File: src/rtl/router_port_arbiter.sv
// Per-destination-port round-robin packet arbiter: holds a grant for a whole
// packet by counting the granted source's byte strobes against its len field.
module router_port_arbiter #(
    parameter int unsigned NUM_SRC = 4,
    parameter int unsigned MIN_LEN = 10,
    parameter int unsigned MAX_LEN = 255
) (
    input  logic                 clk,
    input  logic                 reset,
    input  logic                 port_en,
    input  logic [NUM_SRC-1:0]   req,
    input  logic [32*NUM_SRC-1:0] pkt_len,
    input  logic [NUM_SRC-1:0]   in_valid,
    output logic [NUM_SRC-1:0]   grant,
    output logic                 busy,
    output logic                 pkt_done,
    output logic [1:0]           last_src,
    output logic [31:0]          pkt_count
);

    localparam int unsigned SRC_W = 2;
    localparam int unsigned CNT_W = 8;
    localparam int unsigned LEN_W = 32;

    typedef enum logic [1:0] {
        IDLE = 2'd0,
        XFER = 2'd1,
        GAP  = 2'd2
    } state_e;

    state_e             state_q, state_d;
    logic [NUM_SRC-1:0] grant_q, grant_d;
    logic               busy_q, busy_d;
    logic               pkt_done_q, pkt_done_d;
    logic [SRC_W-1:0]   last_src_q, last_src_d;
    logic [LEN_W-1:0]   pkt_count_q, pkt_count_d;
    logic [SRC_W-1:0]   ptr_q, ptr_d;
    logic [CNT_W-1:0]   cnt_q, cnt_d;

    logic [NUM_SRC-1:0] eligible;
    logic               win_found;
    logic [SRC_W-1:0]   win_idx;
    logic [SRC_W-1:0]   scan_idx;
    logic [LEN_W-1:0]   win_len;

    // Saturate the header length field into the 8-bit beat budget
    function automatic logic [CNT_W-1:0] clamp_len(input logic [LEN_W-1:0] len);
        if (len < LEN_W'(MIN_LEN)) begin
            return CNT_W'(MIN_LEN);
        end else if (len > LEN_W'(MAX_LEN)) begin
            return CNT_W'(MAX_LEN);
        end else begin
            return CNT_W'(len);
        end
    endfunction

    // Round-robin pick: first eligible source scanning upward from ptr
    always_comb begin
        eligible  = req & {NUM_SRC{port_en}};
        win_found = 1'b0;
        win_idx   = '0;
        scan_idx  = '0;
        for (int k = 0; k < int'(NUM_SRC); k++) begin
            scan_idx = ptr_q + SRC_W'(k);
            if (!win_found && eligible[scan_idx]) begin
                win_found = 1'b1;
                win_idx   = scan_idx;
            end
        end
        win_len = pkt_len[LEN_W*win_idx +: LEN_W];
    end

    // Next-state and registered-output logic
    always_comb begin
        state_d     = state_q;
        grant_d     = grant_q;
        pkt_done_d  = 1'b0;
        last_src_d  = last_src_q;
        pkt_count_d = pkt_count_q;
        ptr_d       = ptr_q;
        cnt_d       = cnt_q;

        unique case (state_q)
            IDLE: begin
                if (win_found) begin
                    grant_d          = '0;
                    grant_d[win_idx] = 1'b1;
                    last_src_d       = win_idx;
                    cnt_d            = clamp_len(win_len);
                    state_d          = XFER;
                end
            end
            XFER: begin
                if (in_valid[last_src_q]) begin
                    if (cnt_q == CNT_W'(1)) begin
                        grant_d     = '0;
                        pkt_done_d  = 1'b1;
                        pkt_count_d = pkt_count_q + LEN_W'(1);
                        ptr_d       = last_src_q + SRC_W'(1);
                        cnt_d       = '0;
                        state_d     = GAP;
                    end else begin
                        cnt_d = cnt_q - CNT_W'(1);
                    end
                end
            end
            GAP: begin
                state_d = IDLE;
            end
            default: begin
                state_d = IDLE;
                grant_d = '0;
            end
        endcase

        busy_d = (state_d != IDLE);
    end

    // State and output registers
    always_ff @(posedge clk or negedge reset) begin
        if (!reset) begin
            state_q     <= IDLE;
            grant_q     <= '0;
            busy_q      <= 1'b0;
            pkt_done_q  <= 1'b0;
            last_src_q  <= '0;
            pkt_count_q <= '0;
            ptr_q       <= '0;
            cnt_q       <= '0;
        end else begin
            state_q     <= state_d;
            grant_q     <= grant_d;
            busy_q      <= busy_d;
            pkt_done_q  <= pkt_done_d;
            last_src_q  <= last_src_d;
            pkt_count_q <= pkt_count_d;
            ptr_q       <= ptr_d;
            cnt_q       <= cnt_d;
        end
    end

    assign grant     = grant_q;
    assign busy      = busy_q;
    assign pkt_done  = pkt_done_q;
    assign last_src  = last_src_q;
    assign pkt_count = pkt_count_q;

endmodule

File: config.mk
export PLATFORM = ihp-sg13g2
export DESIGN_NAME = router_port_arbiter
export DESIGN_NICKNAME = d
export VERILOG_FILES = /design/src/rtl/router_port_arbiter.sv
export SDC_FILE = /design/constraint.sdc
export NUM_CORES = 1
export LEC_CHECK = 0
export ABC_AREA = 1
export BUFFER_PORTS_ARGS = -buffer_cell sg13g2_buf_4
export CORE_MARGIN = 20
export CORE_UTILIZATION = 44
export CTS_CLUSTER_DIAMETER = 120
export DETAILED_ROUTE_END_ITERATION = 6
export HOLD_SLACK_MARGIN = 0.02
export PLACE_DENSITY_LB_ADDON = 0.1
export SETUP_SLACK_MARGIN = 0.1
export SYNTH_ARGS = -nofsm -noshare
export SYNTH_HDL_FRONTEND = slang
export SYNTH_SLANG_ARGS = --single-unit
File: constraint.sdc
create_clock -name clk -period 1.5 [get_ports clk]
set_input_delay 0.15 -clock clk [delete_from_list [all_inputs] [get_ports clk]]
set_output_delay 0.15 -clock clk [all_outputs]
set_load 0.1 [all_outputs]
==> results of run 1 <==
[Yosys cell counts (8+ instances only)]
cell type | n | share of area
nor4_1 | 25 | 0.046
inv_1 | 33 | 0.031
nand2_1 | 108 | 0.13
nor3_1 | 8 | 0.012
dfrbpq_1 | 51 | 0.42
o21ai_1 | 27 | 0.042
a21oi_1 | 16 | 0.025
nand4_1 | 10 | 0.018
nand3_1 | 40 | 0.062
nor2_1 | 37 | 0.046
nor2b_1 | 9 | 0.014
xnor2_1 | 23 | 0.057
[cell families (layout without fill, tap and decap cells)]
kind of cell	Yosys count	count (layout)	synth area share
flip-flops	51	51	0.424
buffers and inverters	50	439	0.0610
XOR/XNOR	29	29	0.0715
AND/OR/NAND/NOR	256	256	0.367
AO/OA/AOI/OAI	48	48	0.0758
[path summary, 6_finish.rpt]
check                      slack (ns)           from  depth (start not counted)            end
setup reg to reg                -0.38       cnt_q[0]                         18   pkt_count[8]
min in group clk                 0.29  pkt_count[31]                          1  pkt_count[31]
max in group asynchronous        0.88          reset                          3  pkt_count[25]
hold reg to reg                  0.29  pkt_count[31]                          1  pkt_count[31]
hold / removal                   0.12          reset                          1  pkt_count[12]
setup / recovery                -0.38       cnt_q[0]                         18   pkt_count[8]
[power breakdown]
group          total [mW]  switching [mW]  internal (mW)
Clock               0.565           0.319          0.247
Sequential           2.23           0.102           2.13
Combinational        4.20            2.32           1.88
Total                7.00            2.74           4.26
[routing by layer]
layer / vias up / share of wire
Metal1: 2262 / -
Metal2: 2140 / 0.58
Metal3: 245 / 0.35
Metal4: 2 / 0.069
Metal5: - / 0.0016
[metrics by stage]
| step | power, mW | hold WS (ns) | cells |
|---|---|---|---|
| 3_3_place_gp | 5.23 | 0.272 | 698 |
| 2_1_floorplan | 4.20 | 0.247 | 434 |
| 3_5_place_dp | 5.33 | 0.275 | 698 |
| 5_1_grt | 7.39 | 0.0906 | 823 |
| 6_report | 7.00 | 0.119 | 823 |
| 4_1_cts | 6.41 | 0.102 | 780 |
[repair_timing]
| action | CTS | global route |
|---|---|---|
| pin swaps | 33 | 31 |
| setup endpoints to repair | 32 | 44 |
| gates resized for setup | 51 | 58 |
| setup buffers | 66 | 43 |
| endpoints found under the hold margin | 0 | 0 |
| hold buffers | 0 | 0 |
| gates cloned | 0 | 0 |
[registers in the layout, indices dropped and copies added, names as in the netlist]
| register | cells |
|---|---|
| ptr_q | 2 |
| cnt_q | 8 |
| busy | 1 |
| last_src | 2 |
| pkt_count | 32 |
| grant | 4 |
| state_q | 1 |
| pkt_done | 1 |
[layout make-up]
class                   instances  area (um^2)  share of cell area
clock inverters                 5         27.2             0.00255
flip-flops and latches         51         2530               0.237
inverters                      41          263              0.0246
clock buffers                  11          145              0.0136
multi-input cells             333         3280               0.307
repair buffers                382         4450               0.416
[critical path: stages (launching register included)]
cell and delay (ns):
dfrbpq_1 0.20, inv_2 0.04, nor2_2 0.05, nand3_1 0.13
nor3_2 0.14, nand3_1 0.14, buf_4 0.12, nor2_2 0.07
nand3_1 0.11, buf_1 0.10, buf_1 0.07, buf_1 0.07
buf_2 0.09, buf_2 0.08, buf_1 0.07, buf_1 0.07
buf_1 0.07, buf_2 0.07, xnor2_1 0.08
==> impl_results.md, run 1 <==
- Run status: complete, but fails checks
- Violations in the final reports: setup timing
- Detailed-placement wirelength estimate: around 16000 um
- Sum of Metal3 wire segment lengths after detailed routing: 8020 um
- Wire length of the first global-routing pass: 30000 um
- Clock tree from TritonCTS: built
- Proportion of synthesized chip area in sequential cells: 0.424
- Clk slew on worst S/H paths: around 0.050 ns
- Number of nets produced by synthesis: around 570
- Die outline height: 156 um
- GRT Metal3 Usage: 0.144
- Critical Path Sink Type: flop
- Share of cells above drive strength 1: 0.414
- Number of max-slew violations in the final report: 0
- Total number of clock tree sinks: 51
- Largest buffer count on any clock path: 2
- Number of nets in the finished design: ~960
- Type of the worst setup path: flop to flop
- Final setup slack of the worst path: -0.379 ns
- Starting DRT DRC Count: 392
- Total length of routed Metal4 wires: 1590 um
- First-pass iteration count of the detailed router: 5
- CTS Buf Count: 9
- Per-cell routed wire length: 27.9 um
- Post-synthesis to final-layout area growth: 81.5%
- Pin count of the biggest net entering global routing: 9
- Input/output buffers: around 180
- Number of tap cells added at floorplan: 0
- Hold Crit Class: input pin to asynchronous set/reset pin
- Minimum clock period after layout: 1.88 ns
- Number of fill cells: ~430
- Final GP Congestion: 0.673
- CTS Root Cell: buf_4
- Yosys reg bits: 51
- Number of nets with antenna violations after routing: 0
- Worst max-slew margin expressed relative to the limit: 0.900
- Number of antenna violations at the first check in global routing: 0
- Ports: around 180
- Number of distinct library cells after synthesis: 28
- Core box area: 0.0126 mm^2
- Die area: 0.0242 mm^2
- Initial standard-cell utilization of the core: 0.466
- Synthesized area per cell: 13.6 um^2
- Global-route congestion overflow total: 0
- Vias in the first global route: 4279
- Max Cap Viol: 0
- Instance area at placement: 0.00917 mm^2
- Clock Latency Late Sink: 0.23 ns
- Via count: approximately 4600
- Nature of the critical path startpoint: flop
- Detailed Route WL: 23000 um
- Post-synthesis instance area: 0.00589 mm^2
- Required time reported for the critical path endpoint: 1.61 ns
- Final core utilization: 0.846
- Final Setup Violations: 48
- Setup repair after global routing missed its margin: true
- Final total negative setup slack: -11.24 ns
- Top library cells by usage in the layout, fill and taps aside: buf_4, buf_1, nand2_1, nand3_1
- Metal2 layer usage reported by global route: 0.322
- X dimension of the die: 156 um
- Maximum fanout along the worst path: 2
- Most crowded layer after global routing: Metal2
- Routed length on Metal2: around 13000 um
- Pins over their fanout limit: 0
- Via density per instance: approximately 5.6
- Setup Skew: 0.00724 ns
- Pre-CTS WS: -0.263 ns
- Gate count of the mapped netlist: about 430
- Number of warnings reported in the yosys synthesis log: 1
- Worst Tran Pin Value: 0.252 ns
- Most used flip-flop cell after synthesis: dfrbpq_1
- Share of the cycle needed by the critical path after routing: 1.25
- Number of cell rows: 29
- CP arrival: 1.99 ns
- Ant. Diodes: 0
- Overall routing resource usage: 0.112
- Power per cell area: 655 mW/mm^2
- Maximum ir drop on the vdd rail: ~27 mV
- Number of levels the H-tree was split into: 3
- DRC errors left: 0
- Metal4 usage in global routing: 0.00534
- Hold Vio Cnt, Final: 0
- Achievable Freq: 0.532 GHz
- Fin area: 0.0107 mm^2
- Static Leak: around 240 nW
- Most common cell after layout, fill and taps aside: buf_4
(Power assumes the default switching activity.)
==> run 2: changes to the inputs <==
--- a/config.mk
+++ b/config.mk
@@ -13,6 +13,7 @@
 export DETAILED_ROUTE_END_ITERATION = 6
 export HOLD_SLACK_MARGIN = 0.02
 export PLACE_DENSITY_LB_ADDON = 0.1
+export RECOVER_POWER = 100
 export SETUP_SLACK_MARGIN = 0.1
 export SYNTH_ARGS = -nofsm -noshare
 export SYNTH_HDL_FRONTEND = slang
==> run 2 against run 1 <==
  * The run still ends with setup timing unresolved
  * Utilization decreased by 2.4 points
  * Fmax fell by 0.97%
  * First-iteration DRC count is 8.7% higher
  * Register-to-register slack worse by 0.02 ns
  * Cell area is 2.8% lower
  * Via count increased by 0.95%
  * Non-clock buffer count stayed put
  * Clock power grew 0.7%
  * Combinational power shrank 1%
==> impl_results.md, run 2 (synthesis gave the netlist of run 1 again) <==
- Run status: complete, but fails checks
- Violations in the final reports: setup timing
- Number of max-slew violations in the final report: 0 (unchanged)
- Part of the power in registers: 0.321 (+0.002)
- Maximum ir drop on the vdd rail: 14.8 mV (-45%)
- Share of cells above drive strength 1: 0.362 (-0.0522)
- Most common cell after layout, fill and taps aside: buf_1
- Clock tree from TritonCTS: built
- First-pass iteration count of the detailed router: 5 (unchanged)
- Number of nets in the finished design: 957 (unchanged)
- Via density per instance: 5.70 (+0.95%)
- Critical Path Sink Type: flop
- Die area: 0.0242 mm^2 (unchanged)
- Required time reported for the critical path endpoint: 1.62 ns (about the same)
- Type of the worst setup path: flop to flop
- Clock Latency Late Sink: 0.23 ns (about the same)
- Cells after DPL: 698 (unchanged)
- Most crowded layer after global routing: Metal2
- Static Leak: 243 nW (+3.1%)
- Pin count of the biggest net entering global routing: 9 (unchanged)
- Final core utilization: 0.823 (-0.0239)
- Sum of Metal3 wire segment lengths after detailed routing: 8020 um (about the same)
- Hold Crit Class: input pin to asynchronous set/reset pin
- Max Cap Viol: 0 (unchanged)
- Largest buffer count on any clock path: 2 (unchanged)
- Nature of the critical path startpoint: flop
- Final setup slack of the worst path: -0.398 ns (-0.0184 ns)
- Core box area: 0.0126 mm^2 (unchanged)
- Detailed Route WL: 22900 um (-0.20%)
- Power per cell area: 668 mW/mm^2 (+2.0%)
- Final GP Congestion: 0.673 (unchanged)
- Die outline height: 156 um (unchanged)
- Number of levels the H-tree was split into: 3 (unchanged)
- Post-synthesis to final-layout area growth: 76.4%
- Overall routing resource usage: 0.112 (unchanged)
- Cell internal pwr: 4.20 mW (-1.4%)
- Number of fill cells: 469 (+8.3%)
- CP arrival: 2.01 ns (+0.02 ns)
- Input/output buffers: 178 (unchanged)
- X dimension of the die: 156 um (unchanged)
- Global-route congestion overflow total: 0 (unchanged)
- Metal4 usage in global routing: 0.00534 (unchanged)
- Initial standard-cell utilization of the core: 0.466 (unchanged)
- Number of antenna violations at the first check in global routing: 0 (unchanged)
- Metal2 layer usage reported by global route: 0.322 (unchanged)
- Final Setup Violations: 48 (unchanged)
- Routed length on Metal2: 13100 um (-1.3%)
- Total length of routed Metal4 wires: 1720 um (+8.1%)
- Worst Tran Pin Value: 0.457 ns (+0.205 ns)
- Share of the cycle needed by the critical path after routing: 1.27 (+0.0122)
- Flip-flop count of the largest register, all copies and words added: 32 (unchanged)
- Ports: 179 (unchanged)
- DRC errors left: 0 (unchanged)
- Maximum fanout along the worst path: 4 (+2)
- CTS Buf Count: 9 (unchanged)
- Relative contribution of combinational cells to total power: 0.597 (-0.003)
- Per-cell routed wire length: 27.8 um (-0.20%)
- Post-layout instance count excluding filler cells: 823 (unchanged)
- Detailed-placement wirelength estimate: 16100 um (unchanged)
- Clock share of power: 0.082 (about the same)
- Via count: 4693 (+0.95%)
- Total number of clock tree sinks: 51 (unchanged)
- Number of tap cells added at floorplan: 0 (unchanged)
- Number of cell rows: 29 (unchanged)
- Setup repair after global routing missed its margin: true
- Clk slew on worst S/H paths: 0.06 ns (about the same)
- Vias in the first global route: 4279 (unchanged)
- Wire length of the first global-routing pass: 30000 um (unchanged)
- Pins over their fanout limit: 0 (unchanged)
- Ant. Diodes: 0 (unchanged)
- Hold Vio Cnt, Final: 0 (unchanged)
- Net switching component of the power: 2.74 mW (about the same)
- Worst max-slew margin expressed relative to the limit: 0.818 (-0.0818)
- Setup Skew: 0.00807 ns (+0.000833 ns)
- Achievable Freq: 0.527 GHz (-0.97%)
- Minimum clock period after layout: 1.90 ns (+0.0184 ns)
- Switching part of the total power: 0.395 (+0.00324)
- CTS Root Cell: buf_4
- Number of nets with antenna violations after routing: 0 (unchanged)
- GRT Metal3 Usage: 0.144 (unchanged)
- Top library cells by usage in the layout, fill and taps aside: buf_1, buf_4, nand2_1, nand3_1
- Starting DRT DRC Count: 426 (+8.7%)
==> run 2: cell types whose count changed in the layout (fill, tap and decap cells not counted) <==
cell,previous run,this run
buf_1,157,200
buf_2,32,30
buf_4,189,148
==> run 2: worst max-delay path, stage by stage, from the launching register on <==
cell	delay, ns
dfrbpq_1	0.20
inv_2	0.04
nor2_2	0.05
nand3_1	0.13
nor3_2	0.14
buf_1	0.11
buf_1	0.07
buf_1	0.07
buf_1	0.06
buf_1	0.07
buf_1	0.08
buf_2	0.08
buf_2	0.08
buf_2	0.07
buf_2	0.07
buf_2	0.07
a21o_1	0.11
o21ai_1	0.14
nand2_1	0.08
o21ai_1	0.06
==> run 2: what timing repair did <==
item,in CTS,in global routing
pin swaps,33,31
setup endpoints to repair,32,44
resized for setup,51,58
hold buffers,0,0
setup buffers,66,43
==> run 2: cell type report <==
type	count	area [um^2]	share of cell area
clock buffers	11	145	0.0140
clock inverters	5	27.2	0.00262
inverters	41	263	0.0253
multi-input cells	333	3280	0.315
flip-flops and latches	51	2530	0.243
repair buffers	382	4150	0.399
==> run 2: per-layer routing <==
metal   up-vias  share of wire
Metal1     2265              -
Metal2     2164           0.57
Metal3      256           0.35
Metal4        8          0.075
Metal5        -         0.0012
==> run 2: through the flow <==
step,instance area (um^2),setup TNS (ns),power (mW),worst slack (ns),hold WS [ns]
after global placement,9170,-2.31,5.23,-0.195,0.272
after CTS,10000,-3.23,6.41,-0.182,0.102
after global routing,10400,-15.75,7.32,-0.467,0.184
after floorplan,6000,-1.60,4.20,-0.322,0.247
final,10400,-11.83,6.93,-0.398,0.210
after detailed placement,9170,-3.47,5.33,-0.263,0.275
==> run 2: worst paths after layout <==
kind | startpoint | end | slack [ns] | cells past startpoint
worst min register to register | pkt_count[31] | pkt_count[31] | 0.28 | 1
worst min-delay path | reset | pkt_count[12] | 0.21 | 1
worst max register to register | cnt_q[0] | grant[3] | -0.40 | 19
max in group asynchronous | reset | pkt_count[25] | 0.79 | 3
min in group clk | pkt_count[31] | pkt_count[31] | 0.28 | 1
worst max-delay path | cnt_q[0] | grant[3] | -0.40 | 19
==> run 2: power by group through the flow <==
| stage | sequential (mW) | combinational, mW | clock (mW) |
|---|---|---|---|
| 2_1_floorplan | 2.54 | 1.67 | 0 |
| 3_3_place_gp | 2.24 | 2.99 | 0 |
| 3_5_place_dp | 2.25 | 3.08 | 0 |
| 4_1_cts | 2.23 | 3.63 | 0.552 |
| 5_1_grt | 2.24 | 4.46 | 0.621 |
| 6_report | 2.23 | 4.14 | 0.569 |
==> run 3: changes to the inputs <==
--- a/config.mk
+++ b/config.mk
@@ -8,7 +8,7 @@
 export ABC_AREA = 1
 export BUFFER_PORTS_ARGS = -buffer_cell sg13g2_buf_4
 export CORE_MARGIN = 20
-export CORE_UTILIZATION = 44
+export CORE_UTILIZATION = 47
 export CTS_CLUSTER_DIAMETER = 120
 export DETAILED_ROUTE_END_ITERATION = 6
 export HOLD_SLACK_MARGIN = 0.02
==> constraint.sdc (replaced) <==
create_clock -name clk -period 2.3 [get_ports clk]
set_input_delay 0.23 -clock clk [delete_from_list [all_inputs] [get_ports clk]]
set_output_delay 0.23 -clock clk [all_outputs]
set_load 0.1 [all_outputs]
==> run 3 against run 2 <==
  * The run now ends clean
  * Sequential power fell by 35%
  * Wire length fell by 23%
  * Clock-buffer cell count fell by 2
  * Largest cell class is now multi-input combinational cells
  * Register-to-register slack improved by 0.66 ns
  * Global-route usage fell by 0.78 points
  * First-iteration DRC count fell by 54%
  * Via count fell by 22%
==> impl_results.md, run 3 (synthesis gave the netlist of run 1 again) <==
- Worst Reg-to-Reg Cells: 13 (-6)
- Wire length of the first global-routing pass: 26900 um (-10%)
- Critical Path, Cell by Cell: inv_1 -> nand2_1 -> a22oi_1 -> nand3_1 -> nor2_2 -> nand3_1 -> nor2_2 -> inv_1 -> nor3_2 -> nand4_1 -> nor2_2 -> nand2_2 -> xnor2_1
- Detailed-placement wirelength estimate: 15600 um (-3.5%)
- Post-synthesis to final-layout area growth: 41.6%
- Number of tap cells added at floorplan: 0 (unchanged)
- Critical Path Sink Type: flop
- Initial standard-cell utilization of the core: 0.500 (+0.0333)
- Flip-flop count of the largest register, all copies and words added: 32 (unchanged)
- Post-layout instance count excluding filler cells: 633 (-23%)
- Total length of routed Metal4 wires: 924 um (-46%)
- Number of nets in the finished design: 769 (-20%)
- Slowest stage cell on the critical path: dfrbpq_1
- Crit. Startpoint: last_src[0]
- Number of antenna violations at the first check in global routing: 0 (unchanged)
- Capturing element of the worst setup path: pkt_count[22]
- Final setup slack of the worst path: 0.265 ns (+0.662 ns)
- Most common cell after layout, fill and taps aside: buf_4
- Global-route congestion overflow total: 0 (unchanged)
- Hold Vio Cnt, Final: 0 (unchanged)
- Worst Tran Pin Value: 0.435 ns (-0.0218 ns)
- Number of max-slew violations in the final report: 0 (unchanged)
- Share of the cycle needed by the critical path after routing: 0.885 (-0.380)
- Die area: 0.0231 mm^2 (-4.8%)
- Most used cell along the critical path: nor2_2
- Max incr delay on CP: 0.24 ns (+0.04 ns)
- Required time reported for the critical path endpoint: 2.42 ns (+0.80 ns)
- Routed length on Metal2: 9840 um (-25%)
- CP arrival: 2.16 ns (+0.15 ns)
- Achievable Freq: 0.491 GHz (-6.8%)
- Minimum clock period after layout: 2.04 ns (+0.138 ns)
- Type of the worst setup path: flop to flop
- Critical register-to-register path startpoint: last_src[0]
- Final total negative setup slack: 0 ns (+11.83 ns)
- Top library cells by usage in the layout, fill and taps aside: buf_4, nand2_1, buf_1, dfrbpq_1
- Total number of clock tree sinks: 51 (unchanged)
- X dimension of the die: 152 um (-2.4%)
- Maximum ir drop on the vdd rail: 6.83 mV (-54%)
- Sum of Metal3 wire segment lengths after detailed routing: 6910 um (-14%)
- Instance area at placement: 0.00848 mm^2 (-7.5%)
- Nature of the critical path startpoint: flop
- Number of levels the H-tree was split into: 3 (unchanged)
- Max Cap Viol: 0 (unchanged)
- Via density per instance: 5.78 (+1.3%)
- Pre-CTS WS: 0.308 ns (+0.571 ns)
- Final GP Congestion: 0.701 (+4.2%)
- Worst max-slew margin expressed relative to the limit: 0.826 (+0.00868)
- CTS Root Cell: buf_4
- First-pass iteration count of the detailed router: 4 (-1)
- Run status: finished clean
- Clock tree from TritonCTS: built
- Setup repair after global routing missed its margin: true
- Core box area: 0.0118 mm^2 (-6.7%)
- Pin count of the biggest net entering global routing: 9 (unchanged)
- Final Setup Violations: 0 (-100%)
- Setup Skew: 0.00433 ns (-0.00374 ns)
- Largest buffer count on any clock path: 2 (unchanged)
- Overall routing resource usage: 0.104 (-0.00777)
- Hold Crit Class: input pin to asynchronous set/reset pin
- Vias in the first global route: 3709 (-13%)
- Number of cell rows: 28 (-3.4%)
- Clock Latency Late Sink: 0.23 ns (about the same)
- Per-cell routed wire length: 27.9 um (+0.32%)
- Ports: 179 (unchanged)
- Fin area: 0.00834 mm^2 (-20%)
- Die outline height: 152 um (-2.4%)
- CTS Buf Count: 9 (unchanged)
- Clk slew on worst S/H paths: 0.05 ns (about the same)
- Starting DRT DRC Count: 198 (-54%)
- Worst R2R Setup Slack: 0.26 ns (+0.66 ns)
- DRC errors left: 0 (unchanged)
- Maximum fanout along the worst path: 6 (+2)
- Power per cell area: 406 mW/mm^2 (-39%)
- Detailed Route WL: 17700 um (-23%)
- Ant. Diodes: 0 (unchanged)
- Worst r2r dst: pkt_count[22]
- Static Leak: 268 nW (+11%)
- Via count: 3657 (-22%)
- Input/output buffers: 178 (unchanged)
- Cells after DPL: 618 (-11%)
- Number of nets with antenna violations after routing: 0 (unchanged)
- Pins over their fanout limit: 0 (unchanged)
- Share of cells above drive strength 1: 0.259 (-0.103)
run 3: changes by cell type in the layout (fill, tap and decap cells not counted), sizes merged:
cell  previous run  this run
buf            393       203
run 3: layout make-up:
class / instances / area, um^2
Inverter: 41 / 238
Timing Repair Buffer: 194 / 2420
Clock inverter: 5 / 27.2
Sequential cell: 51 / 2500
Multi-Input combinational cell: 333 / 3020
Clock buffer: 9 / 131
Fill cell: 599 / 3450
run 3: layer usage:
layer	vias to the layer above	share of wire	global-route usage
Metal4	0	0.052	0.00433
Metal1	1887	-	-
Metal2	1668	0.56	0.287
Metal3	102	0.39	0.144
Metal5	-	0	0
run 3: worst max-delay path: cells and delay by family, from the launching register on:
family	cells	cell delay, ns
and+or+nand+nor	9	1.27
DFF	1	0.24
buffers and inverters	2	0.17
AOI/OAI and AO/OA	1	0.16
xor gates and xnor gates	1	0.09
run 3: worst min-delay path by stage:
| stage | cells past startpoint | slack, ns | startpoint | endpoint |
|---|---|---|---|---|
| 2_1_floorplan | 2 | 0.28 | cnt_q[3] | cnt_q[3] |
| 5_1_grt | 1 | 0.27 | reset | pkt_count[12] |
| 4_1_cts | 1 | 0.19 | reset | pkt_count[12] |
| 3_5_place_dp | 1 | 0.29 | pkt_count[30] | pkt_count[30] |
| 3_3_place_gp | 1 | 0.27 | pkt_count[31] | pkt_count[31] |
| 6_report | 1 | 0.28 | reset | pkt_count[12] |
run 3: what timing repair did:
action / in CTS / in global routing
endpoints found under the setup margin: 0 / 4
gates resized for setup: 0 / 1
hold endpoints to repair: 0 / 0
hold buffers: 0 / 0
setup buffers: 0 / 1
run 3: stage by stage:
stage	total power, mW	hold slack (ns)	utilization
floorplan	2.63	0.279	-
global placement	3.05	0.274	0.719
detailed placement	3.10	0.285	0.719
CTS	3.44	0.188	0.733
global route	3.61	0.268	0.707
finish	3.38	0.282	0.707
run 3: power breakdown:
part / switching [mW] / internal [mW] / total, mW
Combinational: 1.01 / 0.564 / 1.58
Clock: 0.194 / 0.151 / 0.345
Sequential: 0.0795 / 1.38 / 1.46
